<file path="src/rtl/pe_arb_if.sv">
// Request/grant bundle between request sources, the arbiter and its consumer.
interface pe_arb_if #(
  parameter int N = 4
) ();
  localparam int W = $clog2(N);

  logic [N-1:0] req;
  logic         out_ready;
  logic         out_valid;
  logic [W-1:0] out_idx;
  logic [N-1:0] out_onehot;
  logic [N-1:0] pending;

  modport master (
    output req,
    output out_ready,
    input  out_valid,
    input  out_idx,
    input  out_onehot,
    input  pending
  );

  modport slave (
    input  req,
    input  out_ready,
    output out_valid,
    output out_idx,
    output out_onehot,
    output pending
  );
endinterface

</file>
<file path="src/rtl/pe_arb.sv">
// Registered N-line priority arbiter: sticky request capture, fixed or
// round-robin selection, one encoded winner per valid/ready handshake.
module pe_arb #(
  parameter int N    = 4,
  parameter int MODE = 0
) (
  input  logic     clk,
  input  logic     rst,
  pe_arb_if.slave  bus
);
  localparam int W = $clog2(N);

  logic         r_valid;
  logic [W-1:0] r_idx;
  logic [N-1:0] r_onehot;
  logic [N-1:0] r_pend;
  logic [W-1:0] r_ptr;

  logic [N-1:0] w_cand;
  logic         w_load;
  logic [W-1:0] w_win;
  logic [N-1:0] w_oh;

  assign w_cand = r_pend | bus.req;
  assign w_load = !r_valid || bus.out_ready;

  // Round-robin walks downward from ptr-1, so ptr itself is tried last.
  always_comb begin
    logic hit;
    w_win = '0;
    hit   = 1'b0;
    if (MODE == 0) begin
      for (int i = 0; i < N; i++)
        if (w_cand[i]) w_win = W'(i);
    end else begin
      for (int k = 1; k <= N; k++)
        if (!hit && w_cand[(int'(r_ptr) + N - k) % N]) begin
          w_win = W'((int'(r_ptr) + N - k) % N);
          hit   = 1'b1;
        end
    end
  end

  always_comb begin
    w_oh        = '0;
    w_oh[w_win] = 1'b1;
  end

  always_ff @(posedge clk) begin
    if (rst) begin
      r_valid  <= 1'b0;
      r_idx    <= '0;
      r_onehot <= '0;
      r_pend   <= '0;
      r_ptr    <= '0;
    end else if (w_load) begin
      if (|w_cand) begin
        r_valid  <= 1'b1;
        r_idx    <= w_win;
        r_onehot <= w_oh;
        r_pend   <= w_cand & ~w_oh;
        if (MODE != 0) r_ptr <= w_win;
      end else begin
        r_valid  <= 1'b0;
        r_onehot <= '0;
        r_pend   <= '0;
      end
    end else begin
      r_pend <= w_cand;
    end
  end

  assign bus.out_valid  = r_valid;
  assign bus.out_idx    = r_idx;
  assign bus.out_onehot = r_onehot;
  assign bus.pending    = r_pend;
endmodule

</file>
<file path="src/flat_wrapper.sv">
// flat-port wrapper written by rule: the top's interface ports become plain ports
module pe_arb_flat 
#(
  parameter int N    = 4,
  parameter int MODE = 0
)
  (clk, rst, bus_req, bus_out_ready, bus_out_valid, bus_out_idx, bus_out_onehot, bus_pending);
  pe_arb_if #(.N(N)) bus_i ();
  input  logic clk;
  input  logic rst;
  input wire logic [$bits(bus_i.req)-1:0] bus_req;
  input wire logic [$bits(bus_i.out_ready)-1:0] bus_out_ready;
  output wire logic [$bits(bus_i.out_valid)-1:0] bus_out_valid;
  output wire logic [$bits(bus_i.out_idx)-1:0] bus_out_idx;
  output wire logic [$bits(bus_i.out_onehot)-1:0] bus_out_onehot;
  output wire logic [$bits(bus_i.pending)-1:0] bus_pending;
  assign bus_i.req = bus_req;
  assign bus_i.out_ready = bus_out_ready;
  assign bus_out_valid = bus_i.out_valid;
  assign bus_out_idx = bus_i.out_idx;
  assign bus_out_onehot = bus_i.out_onehot;
  assign bus_pending = bus_i.pending;
  pe_arb #(.N(N), .MODE(MODE)) u_core (.clk(clk), .rst(rst), .bus(bus_i));
endmodule
</file>
<file path="config.mk">
export PLATFORM = asap7
export DESIGN_NAME = pe_arb_flat
export DESIGN_NICKNAME = d
export VERILOG_FILES = /design/src/rtl/pe_arb_if.sv /design/src/rtl/pe_arb.sv /design/src/flat_wrapper.sv
export SDC_FILE = /design/constraint.sdc
export NUM_CORES = 1
export LEC_CHECK = 0
export ABC_AREA = 1
export ABC_CLOCK_PERIOD_IN_PS = 310
export BUFFER_PORTS_ARGS = -buffer_cell BUFx2_ASAP7_75t_R
export CAP_MARGIN = 20
export CORE_MARGIN = 1.5
export CORE_UTILIZATION = 45
export CORNER = BC
export DETAILED_ROUTE_END_ITERATION = 16
export PLACE_DENSITY = 0.69
export RECOVER_POWER = 25
export SYNTH_ARGS = -nofsm -noshare
export SYNTH_HDL_FRONTEND = slang
export SYNTH_SLANG_ARGS = --single-unit
</file>
<file path="constraint.sdc">
# times in ps, capacitances in fF
create_clock -name clk -period 310 [get_ports clk]
set_input_delay 15.5 -clock clk [delete_from_list [all_inputs] [get_ports clk]]
set_output_delay 15.5 -clock clk [all_outputs]
set_load 10 [all_outputs]
</file>
==> results of run 1 <==
state kept, by name (all words and copies together), names as in the netlist:
signal	count
u_core.bus.out_onehot	4
u_core.bus.pending	4
u_core.bus.out_idx	2
u_core.bus.out_valid	1
stage by stage:
| stage | total power [mW] | hold WS, ps | util |
|---|---|---|---|
| CTS | 0.154 | 2.60 | 0.630 |
| finish | 0.153 | 0.988 | 0.626 |
| floorplan | 0.0930 | 10.2 | - |
| global route | 0.157 | 0.279 | 0.626 |
| detailed placement | 0.101 | 26.1 | 0.599 |
| global placement | 0.101 | 26.0 | 0.599 |
layout make-up:
class,instances,area share
Tap cell,30,0.0830
Clock buffer,4,0.0429
Sequential cell,11,0.304
Multi-Input combinational cell,33,0.351
Timing Repair Buffer,18,0.124
Inverter,21,0.0941
synthesized netlist by cell type:
cell,instances,area (sq um)
AND2x2,1,0.0875
DFFHQNx1,11,3.21
NAND2x2,3,0.437
OA211x2,2,0.233
INVx1,15,0.656
OA21x2,2,0.204
NOR2x1,4,0.350
AOI21x1,3,0.350
INVx2,6,0.350
OAI22x1,1,0.146
AND2x4,2,0.292
AO21x2,1,0.102
OR4x1,1,0.102
OAI21x1,3,0.350
NAND2x1,6,0.525
NOR2x2,4,0.583
tightest hold or removal path: stages:
cell     delay, ps
BUFx2           11
OR4x1           12
OAI21x1          5
where the power goes:
group / switching, mW / total (mW) / internal, mW
clock: 0.0195 / 0.0541 / 0.0346
sequential: 0.00240 / 0.0596 / 0.0572
combinational: 0.0269 / 0.0392 / 0.0123
worst min-delay path by stage:
| stage | depth (start not counted) | end | from | slack [ps] |
|---|---|---|---|---|
| 6_report | 3 | u_core.bus.out_onehot[0]$_SDFFE_PP0P_ | bus_out_ready | 1 |
| 5_1_grt | 3 | u_core.bus.out_onehot[0]$_SDFFE_PP0P_ | bus_out_ready | 0.3 |
| 4_1_cts | 3 | u_core.bus.out_onehot[0]$_SDFFE_PP0P_ | bus_out_ready | 3 |
| 3_5_place_dp | 2 | u_core.bus.out_idx[1]$_SDFFE_PP0P_ | rst | 26 |
| 3_3_place_gp | 2 | u_core.bus.out_idx[1]$_SDFFE_PP0P_ | rst | 26 |
| 2_1_floorplan | 1 | u_core.bus.out_idx[1]$_SDFFE_PP0P_ | rst | 10 |
per-layer routing:
layer,global-route usage,vias up
M1,-,234
M2,0.0710,251
M3,0.0678,29
M4,0.0278,13
M5,0.0167,0
M6,0,0
M7,0,-
cells by family (layout without fill, tap and decap cells):
logic type      after synthesis  count (layout)  share of synthesized area
simple gates                 21              21                      0.298
buf+inv                      21              43                      0.126
compound gates               12              12                      0.174
flops                        11              11                      0.402
cells in the final DEF, fill, tap and decap left out:
cell type,n
BUFx2,21
INVx1,16
DFFHQNx1,11
NAND2x1,6
INVx2,5
NOR2x1,5
NAND2x2,3
NOR2x2,3
OAI21x1,3
AOI21x1,3
AND2x4,2
OA211x2,2
OA21x2,2
AND2x2,1
AO21x2,1
OR4x1,1
OAI22x1,1
BUFx12,1
==> results.sh, run 1 <==
export IMPL_n_fill_cell=109
export IMPL_cts_hold_buf=1
export IMPL_crit_arrival_ps=165
export IMPL_drive_above_1_share=0.471
export IMPL_yosys_cell_types_count=16
export IMPL_start_kind="flip-flop"
export IMPL_crit_chain="NOR2x1 -> INVx1 -> AND2x4 -> NAND2x1 -> OAI21x1"
export IMPL_postCtsSetupBuffers=0
export IMPL_cp_depth=5
export IMPL_critPathMaxFanout=6
export IMPL_maxSlewViolCount=0
export IMPL_clk_latency_ps=30
export IMPL_grt_pass1_vias=554
export IMPL_grt_pass1_wl_um=232
export IMPL_max_slew_margin=0.842
export IMPL_routed_wl_um=135
export IMPL_timing_final_ws_setup_ps=167
export IMPL_drtPass1Iterations=2
export IMPL_critPathKind="flip-flop to flip-flop"
export IMPL_dp_cells=112
export IMPL_ir_worst_vdd_mv=5.54
export IMPL_routabilityCongestion=0.495
export IMPL_fin_setup_tns_ps=0
export IMPL_grt_setup_unrepaired="no"
export IMPL_hp_class="input pin to flip-flop"
export IMPL_die_h_um=7.21
export IMPL_cp_num_buf_inv=1
export IMPL_numPortBuffers=17
export IMPL_yosys_warnings=1
export IMPL_die_w_um=7.21
export IMPL_fp_row_count=15
export IMPL_wl_m2_um=53
export IMPL_vias=527
export IMPL_endpoint="u_core.bus.out_onehot[0]$_SDFFE_PP0P_"
export IMPL_min_period_ps=143
export IMPL_final_cells=117
export IMPL_path_clk_slew_ps=17
export IMPL_place_area_sq_um=10.1
export IMPL_drt_iter0_markers=9
export IMPL_p_leak_nw=6.01
export IMPL_setup_viol=0
export IMPL_area_delta_synth_final_pct=32.2
export IMPL_synth_seq_cells=11
export IMPL_post_cts_resized=0
export IMPL_grt_start_max_net_pins=9
export IMPL_overflow=0
export IMPL_r2r_start="u_core.bus.out_valid$_SDFFE_PP0P_"
export IMPL_critPathSlowestCell="DFFHQNx1"
export IMPL_cpPeakStageDelay_ps=45
export IMPL_cp_required_ps=332
export IMPL_drc=0
export IMPL_diodes=0
export IMPL_min_period_over_period=0.463
export IMPL_r2r_end="u_core.bus.out_onehot[0]$_SDFFE_PP0P_"
export IMPL_syn_area_sq_um=7.98
export IMPL_outcome="complete, no violations"
export IMPL_start_util=0.474
export IMPL_synth_fp_nets=72
export IMPL_vias_per_cell=4.50
export IMPL_tightest_slew_ps=50.7
export IMPL_critPathLaunch="u_core.bus.out_valid$_SDFFE_PP0P_"
export IMPL_htreeDepth=1
export IMPL_ant_nets=0
export IMPL_ff2ff_path_depth=5
export IMPL_hpwlAfterDp_um=114
export IMPL_fp_dieArea_sq_um=52.0
export IMPL_powerDensity_nw_per_um2=14500
export IMPL_fin_area_sq_um=10.5
export IMPL_route_m4_wl_um=13
export IMPL_clock_sinks=11
export IMPL_coreArea_sq_um=16.8
export IMPL_root_buffer="BUFx2"
export IMPL_multi_input_area_sq_um=3.70
export IMPL_drv_cap=0
export IMPL_cts_buffers=3
export IMPL_finalHoldViolations=0
export IMPL_crit_family="simple AND/OR/NAND/NOR gates"
export IMPL_cp_end_kind="flip-flop"
export IMPL_max_freq_mhz=6970
export IMPL_tritoncts="done"
export IMPL_ys_seq_area_frac=0.402
export IMPL_fin_skew_ps=2.29
export IMPL_register_area_sq_um=3.21
export IMPL_io_pins=18
export IMPL_avgSynthCellArea_sq_um=0.123
export IMPL_syn_inst=65
export IMPL_wl_m3_um=59
export IMPL_r2r_slack_ps=167
export IMPL_dp_slack_ps=180
export IMPL_topRoutingLayerUsed="M5"
export IMPL_nNetsFinal=95
export IMPL_wl_per_cell_um=1.15
export IMPL_globalRouteTotalUtil=0.0370
export IMPL_ctsLongestPathBuffers=2
(Power assumes the default switching activity.)
==> run 2: changes to the inputs <==
--- a/config.mk
+++ b/config.mk
@@ -6,14 +6,14 @@
 export NUM_CORES = 1
 export LEC_CHECK = 0
 export ABC_AREA = 1
-export ABC_CLOCK_PERIOD_IN_PS = 310
+export ABC_CLOCK_PERIOD_IN_PS = 120
 export BUFFER_PORTS_ARGS = -buffer_cell BUFx2_ASAP7_75t_R
 export CAP_MARGIN = 20
 export CORE_MARGIN = 1.5
 export CORE_UTILIZATION = 45
 export CORNER = BC
 export DETAILED_ROUTE_END_ITERATION = 16
-export PLACE_DENSITY = 0.69
+export PLACE_DENSITY = 0.72
 export RECOVER_POWER = 25
 export SYNTH_ARGS = -nofsm -noshare
 export SYNTH_HDL_FRONTEND = slang
==> constraint.sdc (replaced) <==
# times in ps, capacitances in fF
create_clock -name clk -period 120 [get_ports clk]
set_input_delay 6 -clock clk [delete_from_list [all_inputs] [get_ports clk]]
set_output_delay 6 -clock clk [all_outputs]
set_load 10 [all_outputs]
==> run 2 against run 1 <==
The flow now finishes with violations (negative setup slack). Register-to-register slack worse by 170 ps. Non-clock buffer count up 14. Routed wire length grew 11%. Via count grew 12%. Count of clock-buffer cells in the layout unchanged. Final cell count rose by 12%. Clock power is 69% higher. Highest routed layer unchanged. Power grew 140%. Die area unchanged. Worst hold slack gained 5.6 ps. Global-route usage grew 0.17 points. Cell area grew 13%. Critical endpoint unchanged.
==> results.sh, run 2 (synthesis results as in run 1) <==
export IMPL_outcome="finished with violations"
export IMPL_violations="negative setup slack"
export IMPL_fp_dieArea_sq_um=52.0
export IMPL_tightest_slew_ps=35.3
export IMPL_ir_worst_vdd_mv=8.11
export IMPL_coreArea_sq_um=16.8
export IMPL_cp_end_kind="flip-flop"
export IMPL_timing_final_ws_setup_ps=-2.58
export IMPL_critPathKind="flip-flop to flip-flop"
export IMPL_ctsLongestPathBuffers=2
export IMPL_routed_wl_um=150
export IMPL_tritoncts="done"
export IMPL_drv_cap=0
export IMPL_cpPeakStageDelay_ps=40
export IMPL_hpwlAfterDp_um=119
export IMPL_htreeDepth=1
export IMPL_final_cells=131
export IMPL_critPathSlowestCell="DFFHQNx1"
export IMPL_fin_hold_ws_ps=6.63
export IMPL_maxSlewViolCount=0
export IMPL_place_area_sq_um=11.0
export IMPL_grt_setup_unrepaired="yes"
export IMPL_start_util=0.474
export IMPL_drive_above_1_share=0.604
export IMPL_vias=592
export IMPL_cp_required_ps=143
export IMPL_drtPass1Iterations=2
export IMPL_dp_slack_ps=-3.88
export IMPL_max_slew_margin=0.890
export IMPL_overflow=0
export IMPL_min_period_ps=123
export IMPL_ant_nets=0
export IMPL_drt_iter0_markers=3
export IMPL_grt_start_max_net_pins=9
export IMPL_n_fill_cell=106
export IMPL_area_delta_synth_final_pct=49.2
export IMPL_numPortBuffers=17
export IMPL_path_clk_slew_ps=15
export IMPL_die_w_um=7.21
export IMPL_routabilityCongestion=0.473
export IMPL_nNetsFinal=109
export IMPL_hp_class="input pin to flip-flop"
export IMPL_fin_area_sq_um=11.9
export IMPL_layout_common_cells="21 x BUFx2, 14 x BUFx3, 13 x INVx1, 11 x DFFHQNx1, 8 x INVx2"
export IMPL_vias_per_cell=4.52
export IMPL_dp_cells=122
export IMPL_finalHoldViolations=0
export IMPL_cts_buffers=3
export IMPL_grt_pass1_vias=597
export IMPL_start_kind="flip-flop"
export IMPL_crit_chain="BUFx3 -> NOR2x2 -> INVx2 -> AND2x4 -> NAND2x2 -> OAI21x1"
export IMPL_final_common_cell="BUFx2"
export IMPL_clk_latency_ps=30
export IMPL_diodes=0
export IMPL_root_buffer="BUFx2"
export IMPL_cp_num_buf_inv=2
export IMPL_drc=0
export IMPL_powerDensity_nw_per_um2=31100
export IMPL_fin_setup_tns_ps=-7.55
export IMPL_grt_pass1_wl_um=243
export IMPL_setup_viol=5
export IMPL_wl_per_cell_um=1.15
export IMPL_min_period_over_period=1.02
export IMPL_globalRouteTotalUtil=0.0387
export IMPL_p_leak_nw=7.21
export IMPL_crit_arrival_ps=146
export IMPL_fin_util=0.706
export IMPL_crit_family="flip-flops"
export IMPL_io_pins=18
export IMPL_fin_total_pwr_mw=0.370
export IMPL_fin_skew_ps=1.46
export IMPL_max_freq_mhz=8160
export IMPL_critPathMaxFanout=5
export IMPL_clock_sinks=11
export IMPL_fp_row_count=15
export IMPL_die_h_um=7.21
==> run 2: power by group <==
part | total, mW | switching [mW] | internal (mW)
registers | 0.154 | 0.00571 | 0.148
logic | 0.125 | 0.0766 | 0.0485
clock network | 0.0912 | 0.0471 | 0.0442
==> run 2: layer usage <==
layer	routed length, um	up-vias	track usage
M2	64	285	0.0815
M1	-	262	-
M5	12	0	0.0316
M3	62	31	0.0628
M6	0	0	0
M7	0	-	0
M4	10	14	0.0172
==> run 2: worst paths after layout <==
kind / from / end / slack [ps] / cells past startpoint
max: u_core.bus.out_valid$_SDFFE_PP0P_ / u_core.bus.out_onehot[0]$_SDFFE_PP0P_ / -3 / 6
min: rst / u_core.bus.out_idx[1]$_SDFFE_PP0P_ / 7 / 4
max reg2reg: u_core.bus.out_valid$_SDFFE_PP0P_ / u_core.bus.out_onehot[0]$_SDFFE_PP0P_ / -3 / 6
min reg2reg: u_core.bus.out_onehot[2]$_SDFFE_PP0P_ / u_core.bus.out_onehot[2]$_SDFFE_PP0P_ / 36 / 1
==> run 2: area by class of cell <==
type / count / area [sq um] / share of cell area
inverter: 21 / 1.04 / 0.0870
multi-input combinational: 33 / 3.88 / 0.326
sequential: 11 / 3.21 / 0.270
clock buffer: 4 / 0.292 / 0.0245
tap: 30 / 0.875 / 0.0735
timing repair buffer: 32 / 2.61 / 0.219
==> run 2: timing repair <==
action | 4_1_cts | 5_1_grt
setup endpoints to repair | 2 | 13
hold buffers | 3 | 0
gates resized for setup | 2 | 6
setup buffers | 2 | 0
pin swaps | 3 | 6
hold endpoints to repair | 2 | 0
==> run 2: worst register-to-register path: cells and delay by family, from the launching register on <==
family	cells	stage delay (ps)
compound gates	1	8
buf+inv	2	28
flops	1	40
simple gates	3	39
==> run 3: changes to the inputs <==
--- a/config.mk
+++ b/config.mk
@@ -13,6 +13,7 @@
 export CORE_UTILIZATION = 45
 export CORNER = BC
 export DETAILED_ROUTE_END_ITERATION = 16
+export GPL_TIMING_DRIVEN = 0
 export PLACE_DENSITY = 0.72
 export RECOVER_POWER = 25
 export SYNTH_ARGS = -nofsm -noshare
==> run 3 against run 2 <==
The run still ends with negative setup slack unresolved. Sequential share of layout area rose by 2.0 points. Utilization fell by 4.8 points. Worst setup slack better by 1.3 ps. Cell area fell by 6.9%. Register-to-register slack is essentially flat. Die area is the same. Routed wire length down 12%. Global-route usage shrank 0.37 points. Largest cell class unchanged. Largest power group unchanged. Highest routed layer unchanged.
==> results.sh, run 3 (synthesis results as in run 1) <==
export IMPL_setup_viol=3
export IMPL_clk_latency_ps=30
export IMPL_layout_common_cells="22 x BUFx2, 14 x INVx1, 11 x DFFHQNx1, 7 x INVx2"
export IMPL_cpPeakStageDelay_ps=48
export IMPL_globalRouteTotalUtil=0.0350
export IMPL_drtPass1Iterations=2
export IMPL_die_w_um=7.21
export IMPL_crit_chain="NOR2x2 -> NAND2x1 -> NOR2x1 -> AO21x2"
export IMPL_cp_depth=4
export IMPL_grt_start_max_net_pins=9
export IMPL_crit_family="simple AND/OR/NAND/NOR gates"
export IMPL_grt_setup_unrepaired="yes"
export IMPL_vias_per_cell=4.61
export IMPL_outcome="finished with violations"
export IMPL_wl_per_cell_um=1.08
export IMPL_drive_above_1_share=0.565
export IMPL_violations="negative setup slack"
export IMPL_critPathMaxFanout=5
export IMPL_hp_class="input pin to flip-flop"
export IMPL_tritoncts="done"
export IMPL_path_clk_slew_ps=15
export IMPL_r2r_slack_ps=-1
export IMPL_drv_cap=0
export IMPL_powerDensity_nw_per_um2=32200
export IMPL_final_common_cell="BUFx2"
export IMPL_dp_slack_ps=-6.03
export IMPL_cp_num_buf_inv=0
export IMPL_final_cells=122
export IMPL_drt_iter0_markers=2
export IMPL_grt_pass1_vias=569
export IMPL_die_h_um=7.21
export IMPL_routed_wl_um=132
export IMPL_max_slew_margin=0.891
export IMPL_cp_required_ps=149
export IMPL_ir_worst_vdd_mv=6.95
export IMPL_ant_nets=0
export IMPL_area_delta_synth_final_pct=38.9
export IMPL_multi_input_area_sq_um=3.94
export IMPL_p_leak_nw=6.45
export IMPL_ff2ff_path_depth=4
export IMPL_critPathLaunch="u_core.bus.out_valid$_SDFFE_PP0P_"
export IMPL_r2r_start="u_core.bus.out_valid$_SDFFE_PP0P_"
export IMPL_timing_final_ws_setup_ps=-1.31
export IMPL_drc=0
export IMPL_min_period_ps=121
export IMPL_grt_pass1_wl_um=224
export IMPL_hpwlAfterDp_um=112
export IMPL_clock_sinks=11
export IMPL_cts_buffers=3
export IMPL_fin_skew_ps=1.63
export IMPL_cp_end_kind="flip-flop"
export IMPL_register_area_sq_um=3.21
export IMPL_n_fill_cell=94
export IMPL_overflow=0
export IMPL_crit_arrival_ps=150
export IMPL_root_buffer="BUFx2"
export IMPL_fin_total_pwr_mw=0.356
export IMPL_finalHoldViolations=0
export IMPL_fp_row_count=15
export IMPL_start_kind="flip-flop"
export IMPL_numPortBuffers=17
export IMPL_coreArea_sq_um=16.8
export IMPL_dp_cells=112
export IMPL_io_pins=18
export IMPL_fp_dieArea_sq_um=52.0
export IMPL_ctsLongestPathBuffers=2
export IMPL_htreeDepth=1
export IMPL_tightest_slew_ps=35.0
export IMPL_diodes=0
export IMPL_critPathKind="flip-flop to flip-flop"
export IMPL_nNetsFinal=100
export IMPL_start_util=0.474
export IMPL_max_freq_mhz=8240
export IMPL_routabilityCongestion=0.472
export IMPL_critPathSlowestCell="DFFHQNx1"
export IMPL_place_area_sq_um=10.1
export IMPL_r2r_end="u_core.bus.out_onehot[1]$_SDFFE_PP0P_"
export IMPL_endpoint="u_core.bus.out_onehot[1]$_SDFFE_PP0P_"
export IMPL_min_period_over_period=1.01
export IMPL_maxSlewViolCount=0
export IMPL_fin_area_sq_um=11.1
export IMPL_vias=563
run 3: cell count changes in the layout (fill, tap and decap cells not counted):
cell,delta
BUFx3,-9
INVx1,+1
NOR2x2,+1
INVx2,-1
BUFx2,+1
BUFx6f,-1
NOR2x1,-1
run 3: stage by stage:
stage | TNS (ps) | hold slack, ps | utilization
CTS | -2.24 | 3.67 | 0.650
global route | -19.2 | 5.27 | 0.658
global placement | -27.9 | 16.9 | 0.600
finish | -3.43 | 4.70 | 0.658
detailed placement | -31.7 | 17.1 | 0.600
floorplan | -2.85 | 0.734 | -
run 3: tightest hold or removal path: cells and delay by family:
family	cells	cell delay (ps)
buffers and inverters	2	16
and+or+nand+nor	3	23
run 3: report_power, final:
group	leakage (nW)	internal [mW]	switching, mW
combinational	4.52	0.0377	0.0730
sequential	1.76	0.148	0.00647
clock	0.174	0.0442	0.0470
run 3: worst min-delay path by stage:
stage	cells past startpoint	start	slack, ps	endpoint
finish	5	bus_req[3]	5	u_core.bus.pending[2]$_SDFF_PP0_
global route	5	bus_req[3]	5	u_core.bus.pending[2]$_SDFF_PP0_
CTS	5	bus_req[3]	4	u_core.bus.pending[2]$_SDFF_PP0_
detailed placement	2	rst	17	u_core.bus.out_idx[1]$_SDFFE_PP0P_
global placement	2	rst	17	u_core.bus.out_idx[1]$_SDFFE_PP0P_
floorplan	1	rst	0.7	u_core.bus.out_idx[1]$_SDFFE_PP0P_
run 3: layout make-up:
| class | instances | area share |
|---|---|---|
| Tap cell | 30 | 0.0789 |
| Timing Repair Buffer | 23 | 0.158 |
| Multi-Input combinational cell | 33 | 0.355 |
| Sequential cell | 11 | 0.289 |
| Clock buffer | 4 | 0.0263 |
| Inverter | 21 | 0.0921 |
run 3: layer usage:
layer / GRT usage / routed length, um / up-vias
M1: - / - / 244
M2: 0.0685 / 51 / 277
M3: 0.0678 / 60 / 27
M4: 0.0147 / 10 / 15
M5: 0.0208 / 9 / 0
M6: 0 / 0 / 0
M7: 0 / 0 / -
run 3: timing repair:
item,4_1_cts,5_1_grt
endpoints found under the hold margin,2,0
setup buffers,3,0
endpoints found under the setup margin,7,8
resized for setup,2,3
cloned,0,0
hold buffers,3,0
pin swaps,3,9
